$ cat config.mk
export PLATFORM = ihp-sg13g2
export DESIGN_NAME = hazard_controller_flat
export DESIGN_NICKNAME = d
export VERILOG_FILES = /design/src/rtl/hazard_controller_if.sv /design/src/rtl/hazard_controller.sv /design/src/flat_wrapper.sv
export SDC_FILE = /design/constraint.sdc
export NUM_CORES = 1
export LEC_CHECK = 0
export BUFFER_PORTS_ARGS = -buffer_cell sg13g2_buf_2
export CORE_MARGIN = 17
export CORE_UTILIZATION = 42
export DETAILED_ROUTE_END_ITERATION = 10
export PLACE_DENSITY = 0.7
export SETUP_SLACK_MARGIN = 0.2
export SYNTH_ARGS = -nofsm -noshare
export SYNTH_HDL_FRONTEND = slang
export SYNTH_SLANG_ARGS = --single-unit
$ cat constraint.sdc
create_clock -name clk -period 4.4 [get_ports clk]
set_clock_uncertainty 0.05 [all_clocks]
set_input_delay 1.32 -clock clk [delete_from_list [all_inputs] [get_ports clk]]
set_output_delay 1.32 -clock clk [all_outputs]
set_load 0.1 [all_outputs]
$ cat src/rtl/hazard_controller_if.sv
// Hazard controller bundle: decode/EX/MEM register info toward the controller,
// pipeline-register write/flush/bubble controls and forward selects back to the core.
interface hazard_controller_if #(
  parameter int STALL_CNT_W = 16
);
  logic [2:0]             id_rs1;
  logic [2:0]             id_rs2;
  logic                   id_use_rs1;
  logic                   id_use_rs2;
  logic [2:0]             ex_rd;
  logic                   ex_reg_write;
  logic                   ex_mem_read;
  logic [2:0]             mem_rd;
  logic                   mem_reg_write;
  logic                   jump;
  logic                   mem_req;
  logic                   mem_ready;
  logic                   pc_write;
  logic                   ifid_write;
  logic                   ifid_flush;
  logic                   idex_write;
  logic                   idex_bubble;
  logic                   exmem_write;
  logic [1:0]             fwd_a;
  logic [1:0]             fwd_b;
  logic [STALL_CNT_W-1:0] stall_count;

  modport master (
    output id_rs1, id_rs2, id_use_rs1, id_use_rs2, ex_rd, ex_reg_write, ex_mem_read,
           mem_rd, mem_reg_write, jump, mem_req, mem_ready,
    input  pc_write, ifid_write, ifid_flush, idex_write, idex_bubble, exmem_write,
           fwd_a, fwd_b, stall_count
  );

  modport slave (
    input  id_rs1, id_rs2, id_use_rs1, id_use_rs2, ex_rd, ex_reg_write, ex_mem_read,
           mem_rd, mem_reg_write, jump, mem_req, mem_ready,
    output pc_write, ifid_write, ifid_flush, idex_write, idex_bubble, exmem_write,
           fwd_a, fwd_b, stall_count
  );
endinterface

$ cat src/rtl/hazard_controller.sv
// Pipeline hazard controller for the 16-bit MISC-V core: memory freeze, data stalls,
// post-jump IF/ID flush and a saturating stall counter. Define HAZARD_FORWARD_EN for forwarding.
module hazard_controller #(
  parameter int FLUSH_CYCLES = 1,
  parameter int STALL_CNT_W  = 16
) (
  input logic                clk,
  input logic                rst,
  hazard_controller_if.slave hz
);

  typedef enum logic [1:0] {RUN, FLUSH, MEMWAIT} state_t;

  localparam logic [2:0] FLUSH_LOAD = 3'(FLUSH_CYCLES - 1);

  state_t                 state_q, state_d;
  logic [2:0]             flush_cnt_q, flush_cnt_d;
  logic [STALL_CNT_W-1:0] stall_count_q, stall_count_d;

  logic       ex_hit_a, ex_hit_b, mem_hit_a, mem_hit_b;
  logic       load_use, data_stall, freeze, flush_live;
  logic       pc_write, ifid_write, ifid_flush, idex_write, idex_bubble, exmem_write;
  logic [1:0] fwd_a, fwd_b;

  // Register 0 is hardwired, so it never participates in a dependency.
  function automatic logic reg_match(input logic [2:0] src, input logic [2:0] dst,
                                     input logic en);
    return en && (src != 3'd0) && (src == dst);
  endfunction

  always_comb begin
    ex_hit_a   = reg_match(hz.id_rs1, hz.ex_rd, hz.id_use_rs1 & hz.ex_reg_write);
    ex_hit_b   = reg_match(hz.id_rs2, hz.ex_rd, hz.id_use_rs2 & hz.ex_reg_write);
    mem_hit_a  = reg_match(hz.id_rs1, hz.mem_rd, hz.id_use_rs1 & hz.mem_reg_write);
    mem_hit_b  = reg_match(hz.id_rs2, hz.mem_rd, hz.id_use_rs2 & hz.mem_reg_write);
    load_use   = hz.ex_mem_read &
                 (reg_match(hz.id_rs1, hz.ex_rd, hz.id_use_rs1) |
                  reg_match(hz.id_rs2, hz.ex_rd, hz.id_use_rs2));
    freeze     = hz.mem_req & ~hz.mem_ready;
    flush_live = (state_q != RUN) && (flush_cnt_q != 3'd0);

`ifdef HAZARD_FORWARD_EN
    data_stall = load_use;
    fwd_a      = ex_hit_a ? 2'd1 : (mem_hit_a ? 2'd2 : 2'd0);
    fwd_b      = ex_hit_b ? 2'd1 : (mem_hit_b ? 2'd2 : 2'd0);
`else
    data_stall = load_use | ex_hit_a | ex_hit_b | mem_hit_a | mem_hit_b;
    fwd_a      = 2'd0;
    fwd_b      = 2'd0;
`endif

    pc_write    = 1'b1;
    ifid_write  = 1'b1;
    ifid_flush  = 1'b0;
    idex_write  = 1'b1;
    idex_bubble = 1'b0;
    exmem_write = 1'b1;
    flush_cnt_d = flush_cnt_q;
    state_d     = RUN;

    // A stalled jump is dropped here; decode presents it again once IF/ID is released.
    if (freeze) begin
      pc_write    = 1'b0;
      ifid_write  = 1'b0;
      idex_write  = 1'b0;
      exmem_write = 1'b0;
      state_d     = MEMWAIT;
    end else if (data_stall) begin
      pc_write    = 1'b0;
      ifid_write  = 1'b0;
      idex_bubble = 1'b1;
      state_d     = flush_live ? FLUSH : RUN;
    end else if (hz.jump) begin
      ifid_flush  = 1'b1;
      flush_cnt_d = FLUSH_LOAD;
      state_d     = (FLUSH_LOAD != 3'd0) ? FLUSH : RUN;
    end else if (flush_live) begin
      ifid_flush  = 1'b1;
      flush_cnt_d = flush_cnt_q - 3'd1;
      state_d     = (flush_cnt_d != 3'd0) ? FLUSH : RUN;
    end

    if (rst) begin
      pc_write    = 1'b1;
      ifid_write  = 1'b1;
      ifid_flush  = 1'b0;
      idex_write  = 1'b1;
      idex_bubble = 1'b0;
      exmem_write = 1'b1;
      fwd_a       = 2'd0;
      fwd_b       = 2'd0;
    end

    stall_count_d = stall_count_q;
    if (!pc_write && (stall_count_q != '1)) begin
      stall_count_d = stall_count_q + STALL_CNT_W'(1);
    end
  end

  always_ff @(posedge clk or posedge rst) begin
    if (rst) begin
      state_q       <= RUN;
      flush_cnt_q   <= 3'd0;
      stall_count_q <= '0;
    end else begin
      state_q       <= state_d;
      flush_cnt_q   <= flush_cnt_d;
      stall_count_q <= stall_count_d;
    end
  end

  assign hz.pc_write    = pc_write;
  assign hz.ifid_write  = ifid_write;
  assign hz.ifid_flush  = ifid_flush;
  assign hz.idex_write  = idex_write;
  assign hz.idex_bubble = idex_bubble;
  assign hz.exmem_write = exmem_write;
  assign hz.fwd_a       = fwd_a;
  assign hz.fwd_b       = fwd_b;
  assign hz.stall_count = stall_count_q;

endmodule

$ cat src/flat_wrapper.sv
// flat-port wrapper written by rule: the top's interface ports become plain ports
module hazard_controller_flat 
#(
  parameter int FLUSH_CYCLES = 1,
  parameter int STALL_CNT_W  = 16
)
  (clk, rst, hz_id_rs1, hz_id_rs2, hz_id_use_rs1, hz_id_use_rs2, hz_ex_rd, hz_ex_reg_write, hz_ex_mem_read, hz_mem_rd, hz_mem_reg_write, hz_jump, hz_mem_req, hz_mem_ready, hz_pc_write, hz_ifid_write, hz_ifid_flush, hz_idex_write, hz_idex_bubble, hz_exmem_write, hz_fwd_a, hz_fwd_b, hz_stall_count);
  hazard_controller_if #(.STALL_CNT_W(STALL_CNT_W)) hz_i ();
  input logic clk;
  input logic rst;
  input wire logic [$bits(hz_i.id_rs1)-1:0] hz_id_rs1;
  input wire logic [$bits(hz_i.id_rs2)-1:0] hz_id_rs2;
  input wire logic [$bits(hz_i.id_use_rs1)-1:0] hz_id_use_rs1;
  input wire logic [$bits(hz_i.id_use_rs2)-1:0] hz_id_use_rs2;
  input wire logic [$bits(hz_i.ex_rd)-1:0] hz_ex_rd;
  input wire logic [$bits(hz_i.ex_reg_write)-1:0] hz_ex_reg_write;
  input wire logic [$bits(hz_i.ex_mem_read)-1:0] hz_ex_mem_read;
  input wire logic [$bits(hz_i.mem_rd)-1:0] hz_mem_rd;
  input wire logic [$bits(hz_i.mem_reg_write)-1:0] hz_mem_reg_write;
  input wire logic [$bits(hz_i.jump)-1:0] hz_jump;
  input wire logic [$bits(hz_i.mem_req)-1:0] hz_mem_req;
  input wire logic [$bits(hz_i.mem_ready)-1:0] hz_mem_ready;
  output wire logic [$bits(hz_i.pc_write)-1:0] hz_pc_write;
  output wire logic [$bits(hz_i.ifid_write)-1:0] hz_ifid_write;
  output wire logic [$bits(hz_i.ifid_flush)-1:0] hz_ifid_flush;
  output wire logic [$bits(hz_i.idex_write)-1:0] hz_idex_write;
  output wire logic [$bits(hz_i.idex_bubble)-1:0] hz_idex_bubble;
  output wire logic [$bits(hz_i.exmem_write)-1:0] hz_exmem_write;
  output wire logic [$bits(hz_i.fwd_a)-1:0] hz_fwd_a;
  output wire logic [$bits(hz_i.fwd_b)-1:0] hz_fwd_b;
  output wire logic [$bits(hz_i.stall_count)-1:0] hz_stall_count;
  assign hz_i.id_rs1 = hz_id_rs1;
  assign hz_i.id_rs2 = hz_id_rs2;
  assign hz_i.id_use_rs1 = hz_id_use_rs1;
  assign hz_i.id_use_rs2 = hz_id_use_rs2;
  assign hz_i.ex_rd = hz_ex_rd;
  assign hz_i.ex_reg_write = hz_ex_reg_write;
  assign hz_i.ex_mem_read = hz_ex_mem_read;
  assign hz_i.mem_rd = hz_mem_rd;
  assign hz_i.mem_reg_write = hz_mem_reg_write;
  assign hz_i.jump = hz_jump;
  assign hz_i.mem_req = hz_mem_req;
  assign hz_i.mem_ready = hz_mem_ready;
  assign hz_pc_write = hz_i.pc_write;
  assign hz_ifid_write = hz_i.ifid_write;
  assign hz_ifid_flush = hz_i.ifid_flush;
  assign hz_idex_write = hz_i.idex_write;
  assign hz_idex_bubble = hz_i.idex_bubble;
  assign hz_exmem_write = hz_i.exmem_write;
  assign hz_fwd_a = hz_i.fwd_a;
  assign hz_fwd_b = hz_i.fwd_b;
  assign hz_stall_count = hz_i.stall_count;
  hazard_controller #(.FLUSH_CYCLES(FLUSH_CYCLES), .STALL_CNT_W(STALL_CNT_W)) u_core (.clk(clk), .rst(rst), .hz(hz_i));
endmodule
==> impl_metrics.yaml, run 1 <==
worst_setup_path:
  cp-startpoint: "hz_id_rs2[2]"
  cp_top_family: "simple AND/OR/NAND/NOR gates"
  worstReg2RegStart: "u_core.hz.stall_count[1]$_DFFE_PP0P_"
  critPathCapture: "hz_ifid_flush"
  required_ns: 3.03
  path_cells: "buf_2 -> xnor2_1 -> nand4_1 -> a21oi_1 -> nor3_1 -> o21ai_1 -> nor2_1 -> buf_2"
  worst-path-buf-inv: 2
  rrSetupSlack_ns: 2.78
  r2r_end: "u_core.hz.stall_count[3]$_DFFE_PP0P_"
  crit_path_top_delay_cell: "nor3_1"
  crit_arrival_ns: 2.28
  cp_num_cells: 8
  max_stage_delay_ns: 0.23
  cp-start-kind: "input pin"
  path_class: "in2out"
  rr_worst_depth: 6
  worstSetupEndpointType: "output port"
  path_common_cell: "buf_2"
  path_max_fanout: 5
cells_and_area:
  final_nets: 212
  fill_cells: 296
  diodes: 0
  drive_gt1_frac: 0.257
  area_growth_pct: 21.1
placement:
  dp_hpwl_microns: 3630
  port_buffers: 43
  gp_congestion: 0.509
die:
  initial_core_util: 0.455
  tap_cells: 0
  die_area_sq_um: 11500
  rows: 18
  die_w_microns: 107
  coreArea_sq_um: 4960
  die_h_microns: 107
  io_pins: 48
logic_synthesis:
  synth_area_leaders: "dfrbpq_1 46%, xnor2_1 9.0%, xor2_1 6.4%"
  synth_top_area_frac: 0.456
  synthCells: 139
  yosys_warnings: 1
  ys.flop_type: "dfrbpq_1"
  synth_cell_type_count: 26
  ys_ff_latch: 21
  synth_top_area_cell: "dfrbpq_1"
  syn_avg_cell_area_sq_um: 16.2
  synth_most_common_cell: "dfrbpq_1"
  syn_area_sq_um: 2260
  synth_common_cells: "21 x dfrbpq_1, 14 x xnor2_1, 11 x nand2_1, 11 x nor3_1"
  ys_seq_area_frac: 0.456
sta:
  hold_slack_ns: 0.229
  rsz0062_at_grt: "no"
  final.setup.tns_ns: 0
  finalSetupViolCount: 0
  slew_headroom: 0.879
  fmax_mhz: 274
  min_period_ns: 3.65
  drv_fanout: 0
  drv_slew: 0
  hold_viol_final: 0
  min_period_over_period: 0.830
  tightest_slew_ns: 0.302
global_routing:
  use_metal3: 0.0792
  grt_first_pass_wirelength_microns: 7140
  antenna_found_initial: 0
  globalRoutemetal4Util: 0.00213
  busiest_layer: "Metal2"
  grt_start_max_net_pins: 9
  grt_pass1_vias: 1147
  grtUsagemetal2: 0.152
  overflow: 0
  grtUsageTotal: 0.0561
detailed_routing:
  wirelength_microns: 4350
  ant_nets: 0
  drtIter0Drc: 97
  viasPerCell: 5.82
  dr_wl_metal3_microns: 1720
  num_vias: 1112
  avgRoutedWirePerCell_microns: 22.8
  wirelength_metal2_microns: 2510
  dr.pass1.iters: 4
  remaining_drc_errors: 0
  wl_metal4_microns: 117
clocking:
  root_buffer: "buf_4"
  clk_pin_slew_ns: 0.04
  numCtsBuffers: 5
  cts_setup_buffers: 0
  cts_hold_buf: 0
  cts_tree: "built"
  clock_latency_ns: 0.19
  cts_htree_levels: 2
  cts_resized: 0
  clock-sinks: 21
  clock_path_buffers: 2
pwr:
  power_density_nw_per_um2: 213
  ir_drop_mv: 1.86
  leakage_nw: 147
worst_hold_path:
  hold_path_class: "reg2reg"
run:
  max_cap_viol_count: 0
run_status:
  status: "completed"
## how the worst min path moves through the flow
stage,start,to,slack (ns),depth (start not counted)
after global placement,u_core.flush_cnt_q[2]$_DFFE_PP0P_,u_core.flush_cnt_q[2]$_DFFE_PP0P_,0.22,1
after CTS,u_core.flush_cnt_q[2]$_DFFE_PP0P_,u_core.flush_cnt_q[2]$_DFFE_PP0P_,0.23,1
after floorplan,u_core.flush_cnt_q[2]$_DFFE_PP0P_,u_core.flush_cnt_q[2]$_DFFE_PP0P_,0.21,1
after detailed placement,u_core.flush_cnt_q[2]$_DFFE_PP0P_,u_core.flush_cnt_q[2]$_DFFE_PP0P_,0.22,1
final,u_core.flush_cnt_q[2]$_DFFE_PP0P_,u_core.flush_cnt_q[2]$_DFFE_PP0P_,0.23,1
after global routing,u_core.flush_cnt_q[2]$_DFFE_PP0P_,u_core.flush_cnt_q[2]$_DFFE_PP0P_,0.24,1
## power by group
part / internal, mW / total (mW) / switching [mW]
combinational: 0.0412 / 0.183 / 0.142
sequential: 0.294 / 0.312 / 0.0183
clock: 0.0439 / 0.0877 / 0.0437
## routing by layer
layer	share of wire	vias to the layer above
Metal5	0	-
Metal4	0.027	0
Metal3	0.40	24
Metal2	0.58	495
Metal1	-	593
## worst reg2reg max path: cells and delay by family, from the launching register on
family | cells | stage delay (ns)
xor gates and xnor gates | 1 | 0.11
DFF | 1 | 0.23
and+or+nand+nor | 5 | 1.11
## registers in the layout, summed over array words and instances (netlist names)
signal,flops
u_core.state_q,2
u_core.flush_cnt_q,3
u_core.hz.stall_count,16
## cell usage in the layout, fill, tap and decap left out, types with 3 or more instances in the layout
cell type,instances
xnor2_1,14
buf_1,8
buf_4,5
nand2_1,11
nand4_1,6
inv_1,9
nor4_1,10
o21ai_1,4
nand3_1,4
xor2_1,10
nand2b_1,4
a21oi_1,5
tielo,4
buf_2,43
nor2_1,5
dfrbpq_1,21
nor3_1,11
or2_1,3
and4_1,3
## per-stage QoR
stage | setup WS, ns | cell area, sq um | total power [mW] | instances | utilization
6_report | 0.746 | 2730 | 0.583 | 191 | 0.551
3_3_place_gp | 0.757 | 2650 | 0.497 | 183 | 0.533
3_5_place_dp | 0.748 | 2650 | 0.500 | 183 | 0.533
4_1_cts | 0.741 | 2730 | 0.588 | 191 | 0.551
2_1_floorplan | 0.235 | 2280 | 0.458 | 142 | -
5_1_grt | 0.617 | 2730 | 0.606 | 191 | 0.551
## cells by family after synthesis
group / Yosys count / share of synthesized area
XOR/XNOR: 24 / 0.154
AO/OA/AOI/OAI: 11 / 0.0474
other: 1 / 0.00322
buffers and inverters: 16 / 0.0506
multiplexers: 2 / 0.0161
flip-flops: 21 / 0.456
AND/OR/NAND/NOR: 64 / 0.273
## area by class of cell
class	count	area [sq um]	area share
Clock inverter	3	16.3	0.00597
Sequential cell	21	1030	0.376
Inverter	6	32.7	0.0119
Clock buffer	5	72.6	0.0265
Tie cell	4	29.0	0.0106
Multi-Input combinational cell	101	1110	0.405
Timing Repair Buffer	51	448	0.164
(Power assumes the default switching activity.)
==> run 2, diff against run 1 <==
--- a/config.mk
+++ b/config.mk
@@ -9,7 +9,7 @@
 export CORE_MARGIN = 17
 export CORE_UTILIZATION = 42
 export DETAILED_ROUTE_END_ITERATION = 10
-export PLACE_DENSITY = 0.7
+export PLACE_DENSITY = 0.72
 export SETUP_SLACK_MARGIN = 0.2
 export SYNTH_ARGS = -nofsm -noshare
 export SYNTH_HDL_FRONTEND = slang
==> constraint.sdc (replaced) <==
create_clock -name clk -period 3.2 [get_ports clk]
set_clock_uncertainty 0.05 [all_clocks]
set_input_delay 0.96 -clock clk [delete_from_list [all_inputs] [get_ports clk]]
set_output_delay 0.96 -clock clk [all_outputs]
set_load 0.1 [all_outputs]
==> impl_metrics.yaml, run 2 (same netlist as run 1, synthesis figures left out) <==
die:
  rows: 18
  io_pins: 48
  coreArea_sq_um: 4960
  tap_cells: 0
  die_w_microns: 107
  die_area_sq_um: 11500
  die_h_microns: 107
  initial_core_util: 0.455
placement:
  placedCellCount: 184
  gp_congestion: 0.567
  port_buffers: 43
  dp_hpwl_microns: 3790
worst_setup_path:
  rrSetupSlack_ns: 1.51
  path_common_cell: "buf_2"
  critPathCapture: "hz_ifid_flush"
  required_ns: 2.19
  cp-startpoint: "hz_id_rs2[0]"
  worst-path-buf-inv: 2
  cp_num_cells: 8
  path_class: "in2out"
  cp-start-kind: "input pin"
  max_stage_delay_ns: 0.22
  worstSetupEndpointType: "output port"
  worstReg2RegStart: "u_core.hz.stall_count[1]$_DFFE_PP0P_"
  r2r_end: "u_core.hz.stall_count[2]$_DFFE_PP0P_"
  path_cells: "buf_2 -> nor3_1 -> nand2b_1 -> a21oi_1 -> nor3_2 -> o21ai_1 -> nor2_2 -> buf_2"
  path_max_fanout: 4
  crit_arrival_ns: 1.88
  crit_path_top_delay_cell: "buf_2"
  rr_worst_depth: 6
  cp_top_family: "simple AND/OR/NAND/NOR gates"
sta:
  fmax_mhz: 346
  drv_fanout: 0
  tightest_slew_ns: 0.315
  rsz0062_at_grt: "no"
  min_period_ns: 2.89
  final.setup.tns_ns: 0
  finalSetupViolCount: 0
  slew_headroom: 0.874
  min_period_over_period: 0.903
  drv_slew: 0
  hold_viol_final: 0
detailed_routing:
  wirelength_metal2_microns: 2660
  viasPerCell: 5.91
  dr_wl_metal3_microns: 1920
  remaining_drc_errors: 0
  num_vias: 1135
  avgRoutedWirePerCell_microns: 24.1
  dr.pass1.iters: 4
  wirelength_microns: 4630
  drtIter0Drc: 46
  wl_metal4_microns: 57
  ant_nets: 0
cells_and_area:
  drive_gt1_frac: 0.281
  mostFrequentLayoutCell: "buf_2"
  fill_cells: 273
  finalNonFillerCells: 192
  diodes: 0
  largest_reg_flops: 16
  final_nets: 213
  area_growth_pct: 22.5
  layout_common_cells: "43 x buf_2, 21 x dfrbpq_1, 14 x xnor2_1"
global_routing:
  overflow: 0
  antenna_found_initial: 0
  grtUsageTotal: 0.0586
  grt_start_max_net_pins: 9
  grt_first_pass_wirelength_microns: 7290
  grt_pass1_vias: 1143
clocking:
  cts_hold_buf: 0
  clock_latency_ns: 0.19
  numCtsBuffers: 5
  cts_resized: 0
  cts_tree: "built"
  cts_htree_levels: 2
  clk_pin_slew_ns: 0.04
  cts_setup_buffers: 0
  clock-sinks: 21
  root_buffer: "buf_4"
  clock_path_buffers: 2
pwr:
  ir_drop_mv: 3.00
  leakage_nw: 152
  power_density_nw_per_um2: 292
run_status:
  status: "completed"
worst_hold_path:
  hold_path_class: "reg2reg"
run:
  max_cap_viol_count: 0
## run 2: changes by cell type in the layout (fill, tap and decap cells not counted), sizes merged
cell,delta
buf,+1
## run 2: area by class of cell
cell class / instances / area (sq um) / share of cell area
tie cells: 4 / 29.0 / 0.0105
clock inverters: 3 / 16.3 / 0.00591
multi-input cells: 101 / 1130 / 0.409
repair buffers: 52 / 455 / 0.165
inverters: 6 / 32.7 / 0.0118
flip-flops and latches: 21 / 1030 / 0.372
clock buffers: 5 / 72.6 / 0.0262
## run 2: worst min path at each step
stage	depth (start not counted)	slack (ns)	endpoint	from
2_1_floorplan	1	0.21	u_core.flush_cnt_q[2]$_DFFE_PP0P_	u_core.flush_cnt_q[2]$_DFFE_PP0P_
3_3_place_gp	1	0.22	u_core.flush_cnt_q[2]$_DFFE_PP0P_	u_core.flush_cnt_q[2]$_DFFE_PP0P_
3_5_place_dp	1	0.22	u_core.flush_cnt_q[2]$_DFFE_PP0P_	u_core.flush_cnt_q[2]$_DFFE_PP0P_
4_1_cts	1	0.23	u_core.flush_cnt_q[2]$_DFFE_PP0P_	u_core.flush_cnt_q[2]$_DFFE_PP0P_
5_1_grt	1	0.26	u_core.flush_cnt_q[2]$_DFFE_PP0P_	u_core.flush_cnt_q[2]$_DFFE_PP0P_
6_report	1	0.23	u_core.flush_cnt_q[2]$_DFFE_PP0P_	u_core.flush_cnt_q[2]$_DFFE_PP0P_
## run 2: layer usage
| layer | global-route usage | vias to the layer above | share of wire |
|---|---|---|---|
| Metal1 | - | 593 | - |
| Metal2 | 0.160 | 521 | 0.57 |
| Metal3 | 0.0837 | 21 | 0.41 |
| Metal4 | 0 | 0 | 0.012 |
| Metal5 | 0 | - | 0 |
## run 2: worst reg2reg max path: stages (launching register included)
cell and delay (ns):
dfrbpq_1 0.23, and4_1 0.23, and4_1 0.21, nand3_1 0.29
nor3_2 0.32, nor4_1 0.12, xor2_1 0.11
## run 2: through the flow
| step | instance area (sq um) | setup WS (ns) | hold WS (ns) | power, mW | util |
|---|---|---|---|---|---|
| finish | 2770 | 0.309 | 0.229 | 0.809 | 0.557 |
| global route | 2770 | 0.238 | 0.263 | 0.838 | 0.557 |
| CTS | 2760 | 0.243 | 0.233 | 0.813 | 0.556 |
| detailed placement | 2670 | 0.243 | 0.220 | 0.692 | 0.538 |
| global placement | 2670 | 0.320 | 0.220 | 0.686 | 0.538 |
| floorplan | 2310 | 0.00411 | 0.205 | 0.632 | - |
## run 2: where the power goes
group | switching (mW) | total, mW | internal (mW)
clock | 0.0608 | 0.121 | 0.0604
sequential | 0.0258 | 0.430 | 0.404
combinational | 0.200 | 0.257 | 0.0578
total | 0.286 | 0.809 | 0.522
==> run 3, diff against run 2 <==
--- a/config.mk
+++ b/config.mk
@@ -5,11 +5,12 @@
 export SDC_FILE = /design/constraint.sdc
 export NUM_CORES = 1
 export LEC_CHECK = 0
+export ABC_AREA = 1
 export BUFFER_PORTS_ARGS = -buffer_cell sg13g2_buf_2
 export CORE_MARGIN = 17
 export CORE_UTILIZATION = 42
 export DETAILED_ROUTE_END_ITERATION = 10
-export PLACE_DENSITY = 0.72
+export PLACE_DENSITY = 0.71
 export SETUP_SLACK_MARGIN = 0.2
 export SYNTH_ARGS = -nofsm -noshare
 export SYNTH_HDL_FRONTEND = slang
==> impl_metrics.yaml, run 3 <==
sta:
  min_period_ns: 2.85
  drv_slew: 0
  finalSetupViolCount: 0
  slew_headroom: 0.886
  fmax_mhz: 351
  fin_ws_ns: 0.349
  final.setup.tns_ns: 0
  min_period_over_period: 0.891
  rsz0062_at_grt: "no"
  tightest_slew_ns: 0.285
  hold_viol_final: 0
  drv_fanout: 0
global_routing:
  grt_first_pass_wirelength_microns: 7360
  grt_pass1_vias: 1264
  overflow: 0
  antenna_found_initial: 0
  grt_start_max_net_pins: 9
  grtUsageTotal: 0.0527
worst_setup_path:
  crit_arrival_ns: 1.84
  path_cells: "buf_2 -> nor3_1 -> nor2b_1 -> nand3_1 -> nand2_1 -> o21ai_1 -> nand2_1 -> nor2_2 -> nand2_1 -> nor2_2 -> buf_4"
  cp-start-kind: "input pin"
  worstSetupEndpointType: "output port"
  max_stage_delay_ns: 0.17
  path_class: "in2out"
  cp_top_family: "simple AND/OR/NAND/NOR gates"
  path_common_cell: "nand2_1"
  worst-path-buf-inv: 2
  crit_path_top_delay_cell: "buf_4"
  path_max_fanout: 3
  required_ns: 2.19
die:
  initial_core_util: 0.452
  die_h_microns: 111
  die_area_sq_um: 12300
  tap_cells: 0
  rows: 19
  die_w_microns: 111
  coreArea_sq_um: 5480
  io_pins: 48
cells_and_area:
  drive_gt1_frac: 0.300
  multi_input_area_sq_um: 1290
  diodes: 0
  mostFrequentLayoutCell: "buf_2"
  layout_common_cells: "42 x buf_2, 31 x nand2_1, 21 x dfrbpq_1"
  largest_reg_flops: 16
  fill_cells: 321
  area_growth_pct: 20.2
  regArea_sq_um: 1030
  final_nets: 251
clocking:
  clk_pin_slew_ns: 0.04
  root_buffer: "buf_4"
  clock-sinks: 21
  cts_setup_buffers: 0
  cts_hold_buf: 0
  cts_resized: 0
  clock_path_buffers: 2
  cts_tree: "built"
  clock_latency_ns: 0.19
  cts_htree_levels: 2
  numCtsBuffers: 5
logic_synthesis:
  synth_area_leaders: "dfrbpq_1 42%, nand2_1 9.4%, xnor2_1 7.6%"
  synth_most_common_cell: "nand2_1"
  syn_area_sq_um: 2480
  synth_top_area_frac: 0.415
  ys_ff_latch: 21
  synth_common_cells: "32 x nand2_1, 21 x dfrbpq_1, 19 x nand3_1"
  syn_avg_cell_area_sq_um: 14.0
  ys.flop_type: "dfrbpq_1"
  yosys_warnings: 1
  synth_cell_type_count: 22
  synth_top_area_cell: "dfrbpq_1"
  ys_seq_area_frac: 0.415
  synthCells: 177
detailed_routing:
  remaining_drc_errors: 0
  drtIter0Drc: 44
  viasPerCell: 5.08
  num_vias: 1168
  dr.pass1.iters: 4
  avgRoutedWirePerCell_microns: 19.6
  wirelength_microns: 4510
  ant_nets: 0
placement:
  port_buffers: 43
  gp_congestion: 0.529
  dp_slack_ns: 0.274
  dp_hpwl_microns: 3750
run_status:
  status: "completed"
pwr:
  total_power_mw: 0.818
  power_density_nw_per_um2: 275
  leakage_nw: 170
  ir_drop_mv: 2.58
run:
  max_cap_viol_count: 0
worst_hold_path:
  hold_path_class: "reg2reg"
-- run 3: cell types whose count changed in the layout (fill, tap and decap cells not counted), sizes merged, moves of 3 or more --
cell / previous run / this run
nand2: 11 / 44
nand3: 4 / 19
inv: 9 / 19
nor4: 10 / 0
nor2: 5 / 12
nor2b: 2 / 7
nor3: 12 / 7
and4: 3 / 0
o21ai: 4 / 7
xor2: 10 / 7
-- run 3: path summary, 6_finish.rpt --
path,from,to,slack (ns),cells after the start
max reg2reg,u_core.hz.stall_count[0]$_DFFE_PP0P_,u_core.hz.stall_count[11]$_DFFE_PP0P_,0.87,11
min,u_core.hz.stall_count[8]$_DFFE_PP0P_,u_core.hz.stall_count[8]$_DFFE_PP0P_,0.26,2
max,hz_id_rs1[0],hz_ifid_flush,0.35,11
min reg2reg,u_core.hz.stall_count[8]$_DFFE_PP0P_,u_core.hz.stall_count[8]$_DFFE_PP0P_,0.26,2
max in group asynchronous,rst,u_core.hz.stall_count[10]$_DFFE_PP0P_,1.38,4
min in group asynchronous,rst,u_core.hz.stall_count[9]$_DFFE_PP0P_,1.16,2
-- run 3: where the power goes --
group	switching, mW	total, mW	internal [mW]
clock network	0.0587	0.119	0.0603
registers	0.0304	0.443	0.412
logic	0.178	0.256	0.0780
-- run 3: layer usage --
layer / GRT usage / vias up / wire length, microns
Metal2: 0.119 / 478 / 2250
Metal1: - / 680 / -
Metal5: 0 / - / 0
Metal3: 0.0942 / 10 / 2230
Metal4: 0 / 0 / 41
-- run 3: kinds of logic (layout without fill, tap and decap cells) --
group / after synthesis / count (layout) / synth area share
flops: 21 / 21 / 0.415
xor+xnor: 20 / 20 / 0.117
compound gates: 12 / 12 / 0.0469
simple gates: 98 / 98 / 0.349
other cells: 1 / 4 / 0.00293
buf+inv: 25 / 75 / 0.0689
-- run 3: tightest hold or removal path, stage by stage (launching register included) --
cell and delay (ns):
dfrbpq_1 0.19, nand2_1 0.04, nand2_1 0.04
-- run 3: through the flow --
step,hold WS (ns),cells,instance area [sq um],utilization
finish,0.256,230,2980,0.543
global route,0.280,230,2980,0.543
CTS,0.261,230,2970,0.542
detailed placement,0.250,222,2880,0.525
global placement,0.240,222,2880,0.525
floorplan,0.236,180,2520,-
-- run 3: final cells by class --
class                           count  share of cell area
Tie cell                            4             0.00975
Sequential cell                    21               0.346
Multi-Input combinational cell    130               0.433
Timing Repair Buffer               51               0.152
Clock inverter                      3             0.00548
Inverter                           16              0.0299
Clock buffer                        5              0.0244
